==> config.mk <==
export PLATFORM = ihp-sg13g2
export DESIGN_NAME = pipeline_hazard_controller
export DESIGN_NICKNAME = d
export VERILOG_FILES = /design/src/rtl/pipeline_hazard_controller.sv
export SDC_FILE = /design/constraint.sdc
export NUM_CORES = 1
export LEC_CHECK = 0
export BUFFER_PORTS_ARGS = -buffer_cell sg13g2_buf_2
export CAP_MARGIN = 20
export CORE_ASPECT_RATIO = 0.75
export CORE_MARGIN = 18
export CORE_UTILIZATION = 53
export CTS_CLUSTER_SIZE = 8
export DETAILED_ROUTE_END_ITERATION = 6
export PLACE_DENSITY = 0.87
export SLEW_MARGIN = 20
export SYNTH_ARGS = -nofsm -noshare
export SYNTH_HDL_FRONTEND = slang
export SYNTH_SLANG_ARGS = --single-unit
==> constraint.sdc <==
create_clock -name i_clk -period 2 [get_ports i_clk]
set_clock_uncertainty 0.2 [all_clocks]
set_input_delay 0.1 -clock i_clk [delete_from_list [all_inputs] [get_ports i_clk]]
set_output_delay 0.1 -clock i_clk [all_outputs]
set_load 0.01 [all_outputs]
==> src/rtl/pipeline_hazard_controller.sv <==
// Stall/flush/run sequencer for the 5-stage pipeline: resolves load-use and
// branch-in-ID hazards, runs the debug run/step/halt FSM and keeps counters.
module pipeline_hazard_controller #(
  parameter int NB_REG = 5,
  parameter int NB_CNT = 32
) (
  input  logic              i_clk,
  input  logic              i_rst_n,
  input  logic [NB_REG-1:0] i_rs_from_ID,
  input  logic [NB_REG-1:0] i_rt_from_ID,
  input  logic              i_uses_rs_ID,
  input  logic              i_uses_rt_ID,
  input  logic              i_branch_ID,
  input  logic              i_take_ID,
  input  logic              i_halt_ID,
  input  logic [NB_REG-1:0] i_rd_from_EX,
  input  logic              i_RegWrite_from_EX,
  input  logic              i_MemRead_from_EX,
  input  logic [NB_REG-1:0] i_rd_from_M,
  input  logic              i_MemRead_from_M,
  input  logic              i_start,
  input  logic              i_dbg_mode,
  input  logic              i_step,
  output logic              o_pc_en,
  output logic              o_if_id_en,
  output logic              o_if_id_flush,
  output logic              o_id_ex_bubble,
  output logic              o_back_en,
  output logic              o_halted,
  output logic [2:0]        o_state,
  output logic [NB_CNT-1:0] o_cycle_count,
  output logic [15:0]       o_stall_count
);

  typedef enum logic [2:0] {
    S_IDLE      = 3'd0,
    S_RUN       = 3'd1,
    S_STEP_WAIT = 3'd2,
    S_STEP      = 3'd3,
    S_DRAIN     = 3'd4,
    S_HALTED    = 3'd5
  } state_t;

  localparam logic [NB_CNT-1:0] CNT_ONE   = NB_CNT'(1);
  localparam logic [1:0]        DRAIN_END = 2'd2;

  state_t            state_q, state_d;
  logic [1:0]        drain_cnt_q, drain_cnt_d;
  logic [NB_CNT-1:0] cycle_cnt_q, cycle_cnt_d;
  logic [15:0]       stall_cnt_q, stall_cnt_d;

  logic ex_match, m_match, hazard;

  // A producer register matches only if nonzero and actually read by the ID instruction.
  assign ex_match = (i_rd_from_EX != '0) &&
                    ((i_uses_rs_ID && (i_rd_from_EX == i_rs_from_ID)) ||
                     (i_uses_rt_ID && (i_rd_from_EX == i_rt_from_ID)));
  assign m_match  = (i_rd_from_M != '0) &&
                    ((i_uses_rs_ID && (i_rd_from_M == i_rs_from_ID)) ||
                     (i_uses_rt_ID && (i_rd_from_M == i_rt_from_ID)));
  assign hazard   = (i_MemRead_from_EX && ex_match) ||
                    (i_branch_ID && i_RegWrite_from_EX && ex_match) ||
                    (i_branch_ID && i_MemRead_from_M && m_match);

  always_comb begin
    state_d        = state_q;
    drain_cnt_d    = drain_cnt_q;
    stall_cnt_d    = stall_cnt_q;
    o_pc_en        = 1'b0;
    o_if_id_en     = 1'b0;
    o_if_id_flush  = 1'b0;
    o_id_ex_bubble = 1'b0;
    o_back_en      = 1'b0;
    o_halted       = 1'b0;

    unique case (state_q)
      S_IDLE: begin
        if (i_start) state_d = i_dbg_mode ? S_STEP_WAIT : S_RUN;
      end
      S_RUN, S_STEP: begin
        o_back_en = 1'b1;
        if (state_q == S_STEP) state_d = S_STEP_WAIT;
        if (hazard) begin
          o_id_ex_bubble = 1'b1;
          if (stall_cnt_q != 16'hFFFF) stall_cnt_d = stall_cnt_q + 16'd1;
        end else if (i_halt_ID) begin
          o_id_ex_bubble = 1'b1;
          drain_cnt_d    = 2'd0;
          state_d        = S_DRAIN;
        end else begin
          o_pc_en       = 1'b1;
          o_if_id_en    = 1'b1;
          o_if_id_flush = i_take_ID;
        end
      end
      S_STEP_WAIT: begin
        if (i_step) state_d = S_STEP;
      end
      S_DRAIN: begin
        o_id_ex_bubble = 1'b1;
        o_back_en      = 1'b1;
        if (drain_cnt_q == DRAIN_END) begin
          drain_cnt_d = 2'd0;
          state_d     = S_HALTED;
        end else begin
          drain_cnt_d = drain_cnt_q + 2'd1;
        end
      end
      S_HALTED: begin
        o_halted = 1'b1;
      end
      default: state_d = S_IDLE;
    endcase

    cycle_cnt_d = o_back_en ? (cycle_cnt_q + CNT_ONE) : cycle_cnt_q;
  end

  always_ff @(posedge i_clk or negedge i_rst_n) begin
    if (!i_rst_n) begin
      state_q     <= S_IDLE;
      drain_cnt_q <= 2'd0;
      cycle_cnt_q <= '0;
      stall_cnt_q <= '0;
    end else begin
      state_q     <= state_d;
      drain_cnt_q <= drain_cnt_d;
      cycle_cnt_q <= cycle_cnt_d;
      stall_cnt_q <= stall_cnt_d;
    end
  end

  assign o_state       = state_q;
  assign o_cycle_count = cycle_cnt_q;
  assign o_stall_count = stall_cnt_q;

endmodule

Word-level counts from Yosys, hierarchy flattened:

Index checks and enable logic that the tools add are counted.

* multiplexer cells: 23
* reduce and logical (&&, ||, !) cells: 24
* bitwise operators: 1
* equal/unequal tests: 16
* add/subtract/negate cells: 3

Operator list (count)
* adder 32 x 1 -> 32 bit (second input constant): 1
* equality test 5 bit: 4
* two-way mux 3 bit: 6
* adder 16 x 1 -> 16 bit (second input constant): 1
* inequality test 16 bit (second input constant): 1
* one-hot mux 3 bit (5 select lines): 1
* logical AND 1 bit: 11
* two-way mux 1 bit: 10
* inequality test 2 bit (second input constant): 5
* nonzero test 5 bit: 2
* two-way mux 2 bit: 4
* equality test 3 x 2 -> 1 bit (second input constant): 2
* equality test 3 bit (second input constant): 2
* AND reduction 3 bit: 2
* logical OR 1 bit: 4
* one-hot mux 2 bit (2 select lines): 1
* AND reduction 4 bit: 1
* equality test 3 x 1 -> 1 bit (second input constant): 1
* logical NOT 3 bit: 1
* OR reduction 3 bit: 1
* adder 2 x 1 -> 2 bit (second input constant): 1
* equality test 2 bit (second input constant): 1
* one-hot mux 1 bit (2 select lines): 1
* nonzero test 2 bit: 1
* other kinds (2): 2

* logic and storage cells: 71
* output and inout bits: 57
* register bits after elaboration: 53
* input bits: 33

Depth between registers and ports, before layout:

Gate-level depths: netlist of the first run.

* depth in word-level cells: 9
* mapped depth: 8
* depth with buffers taken out: 6

Least setup slack after synthesis of the first run:

No wires, ideal clock.

* path kind: register -> register
* from: reg state_q[0] (netlist: o_state[0])
* to: reg cycle_cnt_q[25] (netlist: o_cycle_count[25])
* slack: 0.409 ns
* arrival: 1.267 ns
* stages on the path, launching flop included: 7
* data required time: 1.677 ns
* path through: dfrbpq_1 > inv_2 > mux2_2 > or4_1 > nor4_2 > nand4_1 > xnor2_1

* longest elaborated chain between the ends: 3
* elaborated cells between the ends (all ways): 5
* those cells by class: eq/ne: 3; mux: 1; reduce/logical: 1

RTL lines
* start: declaration: line 47 `state_t state_q, state_d;`
* start signal: assignment: line 125 `state_q <= state_d;`
* equality test 3 x 2 -> 1 bit, or another cell as far along: line 76 `unique case (state_q)`
* OR reduction 3 bit (no source line) (*)
* two-way mux 1 bit (*): line 76
* end signal: assignment: line 127 `cycle_cnt_q <= cycle_cnt_d;`
* end: declaration: line 49 `logic [NB_CNT-1:0] cycle_cnt_q, cycle_cnt_d;`

Mark *: on every way between the ends. The rest lies on a longest branch, timed or not.
A chain may end at the register's enable or synchronous reset.

Worst setup path in the final report of the first run:

* from: reg state_q[0] (netlist: o_state[0])
* to: reg cycle_cnt_q[24] (netlist: o_cycle_count[24])

Same word-level chain as after synthesis.

==> results of run 1 <==
-- layout by cell type (no fill, tap or decap), types with 2 or more instances in the layout --
cell type,netlist,routed
nand2_1,29,29
dfrbpq_1,53,53
and2_1,12,12
or2_1,6,6
o21ai_1,7,7
nand2b_1,5,5
nand4_1,16,16
a21o_1,2,2
and4_1,6,6
nand3_1,13,13
inv_1,7,10
a22oi_1,3,3
buf_2,0,89
xnor2_1,31,31
a21oi_1,17,17
nor4_2,2,2
dlygate4sd3_1,0,3
buf_4,0,9
or4_1,4,4
buf_1,5,13
xor2_1,35,35
nor3_1,6,6
nor4_1,7,7
nor2_1,9,9
-- per-layer routing --
metal	wire (µm)	up-vias	track usage
Metal1	-	1250	-
Metal2	5500	1030	0.205
Metal3	4230	40	0.117
Metal4	267	2	0.000261
Metal5	12	-	0
-- stage by stage --
step                      power (mW)  setup WS (ps)  hold WS (ps)
after floorplan                 2.06            409         -2.99
after global placement          2.28            315          70.2
after detailed placement        2.31            204          72.1
after CTS                       2.69            201          32.9
after global routing            2.81           59.2          66.4
final                           2.67            181          43.1
-- power groups by stage --
stage | clock network [mW] | logic [mW] | registers, mW
floorplan | 0 | 0.322 | 1.74
global placement | 0 | 0.548 | 1.73
detailed placement | 0 | 0.564 | 1.74
CTS | 0.397 | 0.572 | 1.72
global route | 0.435 | 0.629 | 1.74
finish | 0.385 | 0.564 | 1.72
-- logic make-up (layout without fill, tap and decap cells) --
family | Yosys count | in the layout | synth area share
buffers and inverters | 14 | 125 | 0.0205
XOR/XNOR | 66 | 66 | 0.187
multiplexers | 2 | 2 | 0.00742
AO/OA/AOI/OAI | 30 | 30 | 0.0565
AND/OR/NAND/NOR | 119 | 119 | 0.223
flip-flops | 53 | 53 | 0.506
-- cell type report --
cell class / count / area [µm²] / area share
Timing Repair Buffer: 105 / 951 / 0.154
Sequential cell: 53 / 2600 / 0.421
Multi-Input combinational cell: 217 / 2430 / 0.394
Clock buffer: 9 / 131 / 0.0212
Clock inverter: 3 / 16.3 / 0.00265
Inverter: 8 / 45.4 / 0.00735
-- worst paths after layout --
kind                                           to               from  depth (start not counted)
worst max-delay path            o_cycle_count[24]         o_state[0]                          6
worst min register to register  o_cycle_count[31]  o_cycle_count[31]                          1
max in group asynchronous        o_stall_count[4]            i_rst_n                          4
worst min-delay path                   o_state[1]            i_start                          5
min in group asynchronous       o_cycle_count[10]            i_rst_n                          2
worst max register to register  o_cycle_count[24]         o_state[0]                          6
-- cells in the mapped netlist (all sizes together) --
master	number
dfrbpq	53
xor2	35
xnor2	31
nand2	29
a21oi	17
nand4	16
nand3	13
and2	12
nor2	9
nor4	9
inv	8
o21ai	7
and4	6
buf	6
nand2b	6
nor3	6
or2	6
or4	4
a22oi	3
a21o	2
mux2	2
a221oi	1
and3	1
nand3b	1
nor2b	1
-- registers in the layout, indices dropped and copies added (netlist names) --
register       cells
o_cycle_count     32
o_stall_count     16
o_state            3
drain_cnt_q        2
-- worst reg2reg max path: stages (launching register included) --
cell      delay (ps)
dfrbpq_1         250
inv_2             90
mux2_2           240
or4_1            250
nor4_2           340
nand4_1          220
xnor2_1          120
-- repair_timing --
item                                   in CTS  in global routing
setup buffers                               0                  0
endpoints found under the hold margin       4                  0
hold buffers                                3                  0
==> results.tsv, run 1 <==
metric	value	unit
outcome	finished clean	
cts_made_buffers	9	
stdcell_area	6170	µm²
io_buffers	89	
cp.arrival	1730	ps
crit_buf_inv	1	
clk_pin_slew	50	ps
max_cap_viol_count	0	
avgViaCountPerCell	5.88	
core	9420	µm²
hold_class	input pin to register	
synth_top_cell_by_area	dfrbpq_1	
yosysWarningCount	1	
rsz0062_at_grt	false	
grt_pass1_vias	2458	
wirelength	10000	µm
tightestPinTransition	414	ps
die_x	150	µm
ios	90	
drt.antenna.violating_nets	0	
cp_top_family	simple AND/OR/NAND/NOR gates	
fin_cells	395	
synthToLayoutAreaGrowth	20.2	%
route.detailed.drc	0	
finalCritPeriodShare	0.909	
slowest_delay	340	ps
fmax	0.550	GHz
vias	2322	
netlist_area	5130	µm²
num-nets-final	427	
setup_violations	0	
drv_fanout	0	
pwr_density_cell	433	nW/µm²
grt_pass1_wl	16000	µm
p_clk_frac	0.144	
final_util	0.655	
firstDrtPassIters	4	
syn_inst	284	
wl_per_cell	25.3	µm
finalHoldViolations	0	
syn_avg_cell_area	18.1	µm²
clockRootBuffer	buf_4	
cts.sinks	53	
htreeDepth	3	
cts_tree	done	
hpwl	8250	µm
dpl_cell_area	5970	µm²
ys_types	30	
dp.cells	380	
clockBufferDepth	2	
post-synth-top-area-fraction	0.506	
ys_seq_area_frac	0.506	
ys_ff_latch	53	
insertion_delay	230	ps
layout-drive-gt1-share	0.261	
cp.required	1910	ps
dieArea	18100	µm²
power_frac_seq	0.645	
antenna_cells	0	
nFillCells	475	
finalSetupTns	0	ps
sw_frac_of_total	0.234	
syn_nets	317	
grt_max_degree	9	
start_util	0.545	
cp-end-kind	register	
ys_top_cells_by_area	dfrbpq_1 (51%), xor2_1 (9.9%), xnor2_1 (8.8%)	
comb_power_share	0.211	
slew-limit-headroom	0.835	
cts-resized-gates	0	
track_usage	0.0778	
grt-ovfl-total	0	
antenna_found_initial	0	
power_leakage	236	nW
p_int	2.05	mW
cp_slowest_cell	nor4_2	
p_sw	0.626	mW
fin_crit	1820	ps
row_count	22	
ir_drop	5.99	mV
maxSlewViolCount	0	
crit_type	register to register	
reg2reg_slack	180	ps
nWellTaps	0	
die_h	121	µm
crit_chain	inv_2, mux2_2, or4_1, nor4_2, nand4_1, xnor2_1	
cp-start-kind	register	
gp_congestion	0.547	
crit_fanout	8	
drt_iter0_drc	145	
(Power assumes the default switching activity.)
==> run 2: changes to the inputs <==
--- a/config.mk
+++ b/config.mk
@@ -7,9 +7,11 @@
 export LEC_CHECK = 0
 export BUFFER_PORTS_ARGS = -buffer_cell sg13g2_buf_2
 export CAP_MARGIN = 20
+export CELL_PAD_IN_SITES_DETAIL_PLACEMENT = 1
+export CELL_PAD_IN_SITES_GLOBAL_PLACEMENT = 2
 export CORE_ASPECT_RATIO = 0.75
 export CORE_MARGIN = 18
-export CORE_UTILIZATION = 53
+export CORE_UTILIZATION = 35
 export CTS_CLUSTER_SIZE = 8
 export DETAILED_ROUTE_END_ITERATION = 6
 export PLACE_DENSITY = 0.87
==> run 2 against run 1 <==
Net effect: sequential share of layout area shrank 0.40 points; power up 8.2%; via count grew 0.65%; largest cell class unchanged.
==> results.tsv, run 2 (synthesized netlist as in run 1, its figures left out) <==
metric	value	unit	change
outcome	finished clean		
start_util	0.361		-0.184
vias	2337		+0.65%
hpwl	9020	µm	+9.4%
cts.sinks	53		unchanged
route.detailed.drc	0		unchanged
whs_path_depth	4		-1
clk_pin_slew	30	ps	-20 ps
fmax	0.556	GHz	+1.2%
num-nets-final	425		-0.47%
cts_tree	done		
clockBufferDepth	2		unchanged
max_cap_viol_count	0		unchanged
finalHoldViolations	0		unchanged
antenna_cells	0		unchanged
p_int	2.22	mW	+8.5%
insertion_delay	170	ps	-60 ps
stdcell_area	6230	µm²	+0.97%
reg2reg_depth	6		unchanged
power_frac_seq	0.594		-0.051
cp-start-kind	register		
nFillCells	977		+110%
tightestPinTransition	401	ps	-12.9 ps
antenna_found_initial	0		unchanged
wirelength	11000	µm	+9.7%
final_common_cell	buf_2		
p_sw	0.672	mW	+7.4%
slew-limit-headroom	0.840		+0.00513
cts-resized-gates	0		unchanged
crit_fanout	8		unchanged
rsz0062_at_grt	false		
grt_max_degree	9		unchanged
cp.required	1850	ps	-60 ps
fin_crit	1800	ps	-21.4 ps
finalSetupTns	0	ps	unchanged
track_usage	0.0612		-0.0166
grt-ovfl-total	0		unchanged
gp_congestion	0.501		-8.5%
firstDrtPassIters	4		unchanged
cp.arrival	1650	ps	-80 ps
setup_violations	0		unchanged
crit_type	register to register		
io_buffers	89		unchanged
dieArea	24800	µm²	+37%
layout-drive-gt1-share	0.265		+0.00387
clockRootBuffer	buf_8		
nWellTaps	0		unchanged
maxSlewViolCount	0		unchanged
die_h	141	µm	+16%
hold_class	input pin to register		
largest_reg_flops	32		unchanged
synthToLayoutAreaGrowth	21.4	%	
final_cell_mix	buf_2 (90), dfrbpq_1 (53), xor2_1 (35)		
drt.antenna.violating_nets	0		unchanged
sw_frac_of_total	0.232		-0.00187
dpl_cell_area	5970	µm²	about the same
p_total	2.89	mW	+8.2%
ios	90		unchanged
power_leakage	497	nW	+110%
cts_made_buffers	9		unchanged
reg2reg_slack	200	ps	+20 ps
cp-end-kind	register		
row_count	27		+23%
ir_drop	11.7	mV	+95%
comb_power_share	0.201		-0.010
htreeDepth	3		unchanged
pwr_density_cell	465	nW/µm²	+7.2%
grt_pass1_vias	2590		+5.4%
avgViaCountPerCell	5.95		+1.2%
core	14200	µm²	+51%
finalCritPeriodShare	0.899		-0.0107
die_x	176	µm	+18%
p_clk_frac	0.205		+0.061
grt_pass1_wl	17400	µm	+8.6%
drv_fanout	0		unchanged
wl_per_cell	27.9	µm	+10%
drt_iter0_drc	107		-26%
## run 2: path summary, 6_finish.rpt
check | end | start
min | o_state[0] | i_dbg_mode
max in group asynchronous | o_state[1] | i_rst_n
min in group asynchronous | o_cycle_count[27] | i_rst_n
max | o_cycle_count[24] | o_state[1]
min reg2reg | o_cycle_count[31] | o_cycle_count[31]
max reg2reg | o_cycle_count[24] | o_state[1]
## run 2: stage by stage
step	hold slack (ps)	util	setup WS, ps	cells
floorplan	-2.99	-	409	284
global placement	70.6	0.420	273	379
detailed placement	77.1	0.420	214	379
CTS	21.9	0.439	205	393
global route	38.4	0.439	80.0	393
finish	36.8	0.439	203	393
## run 2: what timing repair did
| action | CTS | global route |
|---|---|---|
| endpoints found under the hold margin | 3 | 0 |
| hold buffers | 2 | 0 |
| setup buffers | 0 | 0 |
## run 2: metal layers
| layer | up-vias | global-route usage | wire length [µm] |
|---|---|---|---|
| Metal2 | 1076 | 0.156 | 6110 |
| Metal5 | - | 0 | 7 |
| Metal1 | 1239 | - | - |
| Metal3 | 20 | 0.0949 | 4730 |
| Metal4 | 2 | 0.00205 | 122 |
## run 2: critical path, cell delays in order, from the launching register on
cell and delay, ps:
dfrbpq_1 230, nand2b_2 140, mux2_2 190, or4_1 250
nor4_2 330, nand4_1 220, xnor2_1 120
## run 2: power groups by stage
| stage | Clock (mW) | Sequential [mW] | Combinational [mW] |
|---|---|---|---|
| after floorplan | 0 | 1.74 | 0.322 |
| final | 0.593 | 1.72 | 0.582 |
| after global placement | 0 | 1.73 | 0.579 |
| after CTS | 0.615 | 1.72 | 0.590 |
| after detailed placement | 0 | 1.74 | 0.587 |
| after global routing | 0.652 | 1.74 | 0.641 |
## run 2: area by class of cell
| class | instances | area, µm² | area share |
|---|---|---|---|
| clock inverters | 3 | 16.3 | 0.00262 |
| flip-flops and latches | 53 | 2600 | 0.417 |
| multi-input cells | 217 | 2430 | 0.390 |
| inverters | 8 | 45.4 | 0.00728 |
| repair buffers | 103 | 929 | 0.149 |
| clock buffers | 9 | 212 | 0.0341 |
==> run 3: changes to the inputs <==
--- a/config.mk
+++ b/config.mk
@@ -12,10 +12,10 @@
 export CORE_ASPECT_RATIO = 0.75
 export CORE_MARGIN = 18
 export CORE_UTILIZATION = 35
+export CTS_BUF_LIST = sg13g2_buf_16
 export CTS_CLUSTER_SIZE = 8
 export DETAILED_ROUTE_END_ITERATION = 6
 export PLACE_DENSITY = 0.87
-export SLEW_MARGIN = 20
 export SYNTH_ARGS = -nofsm -noshare
 export SYNTH_HDL_FRONTEND = slang
 export SYNTH_SLANG_ARGS = --single-unit
==> run 3 against run 2 <==
Net effect: power grew 13%; worst hold slack lost 20 ps; critical path depth is the same; clock power grew 63%; setup slack gained 1.3 ps; wire length grew 1.0%; sequential cell count is the same; largest power group unchanged; non-clock buffer count shrank 1.
==> results.tsv, run 3 (synthesized netlist as in run 1, its figures left out) <==
metric	value	unit	change
cts.sinks	53		unchanged
r2r_end	o_cycle_count[24]		
die_x	176	µm	unchanged
drt.antenna.violating_nets	0		unchanged
maxSlewViolCount	0		unchanged
route.detailed.drc	0		unchanged
start_util	0.361		unchanged
slew-limit-headroom	0.840		unchanged
reg2reg_from	o_state[1]		
worstSetupStartpoint	o_state[1]		
grt_pass1_wl	17600	µm	+1.2%
comb_power_share	0.178		-0.023
ir_drop	3.05	mV	-74%
nFillCells	963		-1.4%
avgViaCountPerCell	5.96		+0.26%
wl_per_cell	28.3	µm	+1.3%
grtUsagemetal3	0.0946		-0.000280
antenna_found_initial	0		unchanged
final_cell_mix	buf_2 (90), dfrbpq_1 (53), xor2_1 (35)		
finalCritPeriodShare	0.898		about the same
fin_cells	392		-0.25%
grt_pass1_vias	2580		-0.39%
track_usage	0.0625		+0.00132
layout-drive-gt1-share	0.265		+0.000675
cp.arrival	1640	ps	about the same
io_buffers	89		unchanged
crit_buf_inv	0		unchanged
clk_pin_slew	20	ps	about the same
core	14200	µm²	unchanged
die_h	141	µm	unchanged
p_int	2.55	mW	+15%
hpwl	9020	µm	unchanged
clockRootBuffer	buf_16		
grt-ovfl-total	0		unchanged
cts_made_buffers	9		unchanged
crit_type	register to register		
outcome	finished clean		
wirelength	11100	µm	+1.0%
crit_fanout	8		unchanged
fin_crit	1800	ps	-1.31 ps
firstDrtPassIters	4		unchanged
p_clk_frac	0.295		+0.090
cts_tree	done		
multi_input_area	2430	µm²	unchanged
p_sw	0.722	mW	+7.3%
power_frac_seq	0.527		-0.067
power_leakage	492	nW	-1.1%
clockBufferDepth	2		unchanged
reg2reg_slack	200	ps	about the same
crit_path_end	o_cycle_count[24]		
cp-start-kind	register		
dp.cells	379		unchanged
gp_congestion	0.501		unchanged
drt-metal2-wl	6170	µm	+0.93%
cp_top_family	simple AND/OR/NAND/NOR gates		
cp-end-kind	register		
crit_chain	nand2b_2, mux2_2, or4_1, nor4_2, nand4_1, xnor2_1		
fmax	0.557	GHz	about the same
drv_fanout	0		unchanged
metal4_length	201	µm	+65%
wl_metal3	4710	µm	-0.32%
cp.required	1840	ps	about the same
cp.depth	6		unchanged
htreeDepth	3		unchanged
vias	2337		unchanged
post-cts-setup-buffer-count	0		unchanged
final_common_cell	buf_2		
rsz0062_at_grt	false		
hold_class	input pin to register		
busiest_layer	Metal2		
row_count	27		unchanged
reg2reg_depth	6		unchanged
drt_iter0_drc	143		+34%
regArea	2600	µm²	unchanged
nWellTaps	0		unchanged
finalHoldViolations	0		unchanged
max_cap_viol_count	0		unchanged
num-nets-final	424		-0.24%
sw_frac_of_total	0.221		-0.0115
tightestPinTransition	401	ps	unchanged
grt_max_degree	9		unchanged
grtUsagemetal4	0.00205		unchanged
insertion_delay	160	ps	about the same
slowest_delay	330	ps	about the same
antenna_cells	0		unchanged
dieArea	24800	µm²	unchanged
grt_use_metal2	0.162		+0.00652
pwr_density_cell	510	nW/µm²	+9.7%
synthToLayoutAreaGrowth	24.9	%	
finalSetupTns	0	ps	unchanged
largest_reg_flops	32		unchanged
cp_slowest_cell	nor4_2		
ios	90		unchanged
setup_violations	0		unchanged
run 3: power by group through the flow:
stage / sequential [mW] / combinational, mW / clock, mW
4_1_cts: 1.72 / 0.590 / 0.989
3_5_place_dp: 1.74 / 0.587 / 0
2_1_floorplan: 1.74 / 0.322 / 0
6_report: 1.72 / 0.581 / 0.964
3_3_place_gp: 1.73 / 0.579 / 0
5_1_grt: 1.74 / 0.641 / 1.03
run 3: routing by layer:
metal,part of all wire,vias up
Metal1,-,1238
Metal2,0.56,1074
Metal3,0.43,25
Metal4,0.018,0
Metal5,0,-
run 3: worst min-delay path: stages:
cell and delay [ps]:
buf_2 60, nand2_1 50, nor3_1 40, a21oi_1 60
run 3: area by class of cell:
type	count	share of cell area
inverter	8	0.00708
sequential	53	0.405
clock buffer	9	0.0637
multi-input combinational	217	0.379
clock inverter	3	0.00255
timing repair buffer	102	0.142
run 3: how the worst min path moves through the flow:
| stage | startpoint | end | slack, ps | cells past startpoint |
|---|---|---|---|---|
| 6_report | i_halt_ID | o_state[1] | 20 | 4 |
| 5_1_grt | i_halt_ID | o_state[1] | 30 | 4 |
| 4_1_cts | i_halt_ID | o_state[1] | 3 | 4 |
| 3_5_place_dp | o_cycle_count[31] | o_cycle_count[31] | 80 | 1 |
| 3_3_place_gp | o_cycle_count[31] | o_cycle_count[31] | 70 | 1 |
| 2_1_floorplan | i_rst_n | drain_cnt_q[0] | -3 | 0 |
run 3: timing repair:
| item | 4_1_cts | 5_1_grt |
|---|---|---|
| hold buffers | 1 | 0 |
| hold endpoints to repair | 2 | 0 |
| gates resized for setup | 0 | 0 |
run 3: metrics by stage:
step           area [µm²]  total power, mW   util  setup slack (ps)  hold WS (ps)
3_3_place_gp         5970             2.31  0.420               273          70.6
4_1_cts              6410             3.30  0.451               205          3.37
2_1_floorplan        5130             2.06      -               409         -2.99
6_report             6410             3.27  0.451               204          16.5
3_5_place_dp         5970             2.32  0.420               214          77.1
5_1_grt              6410             3.41  0.451              79.9          25.1
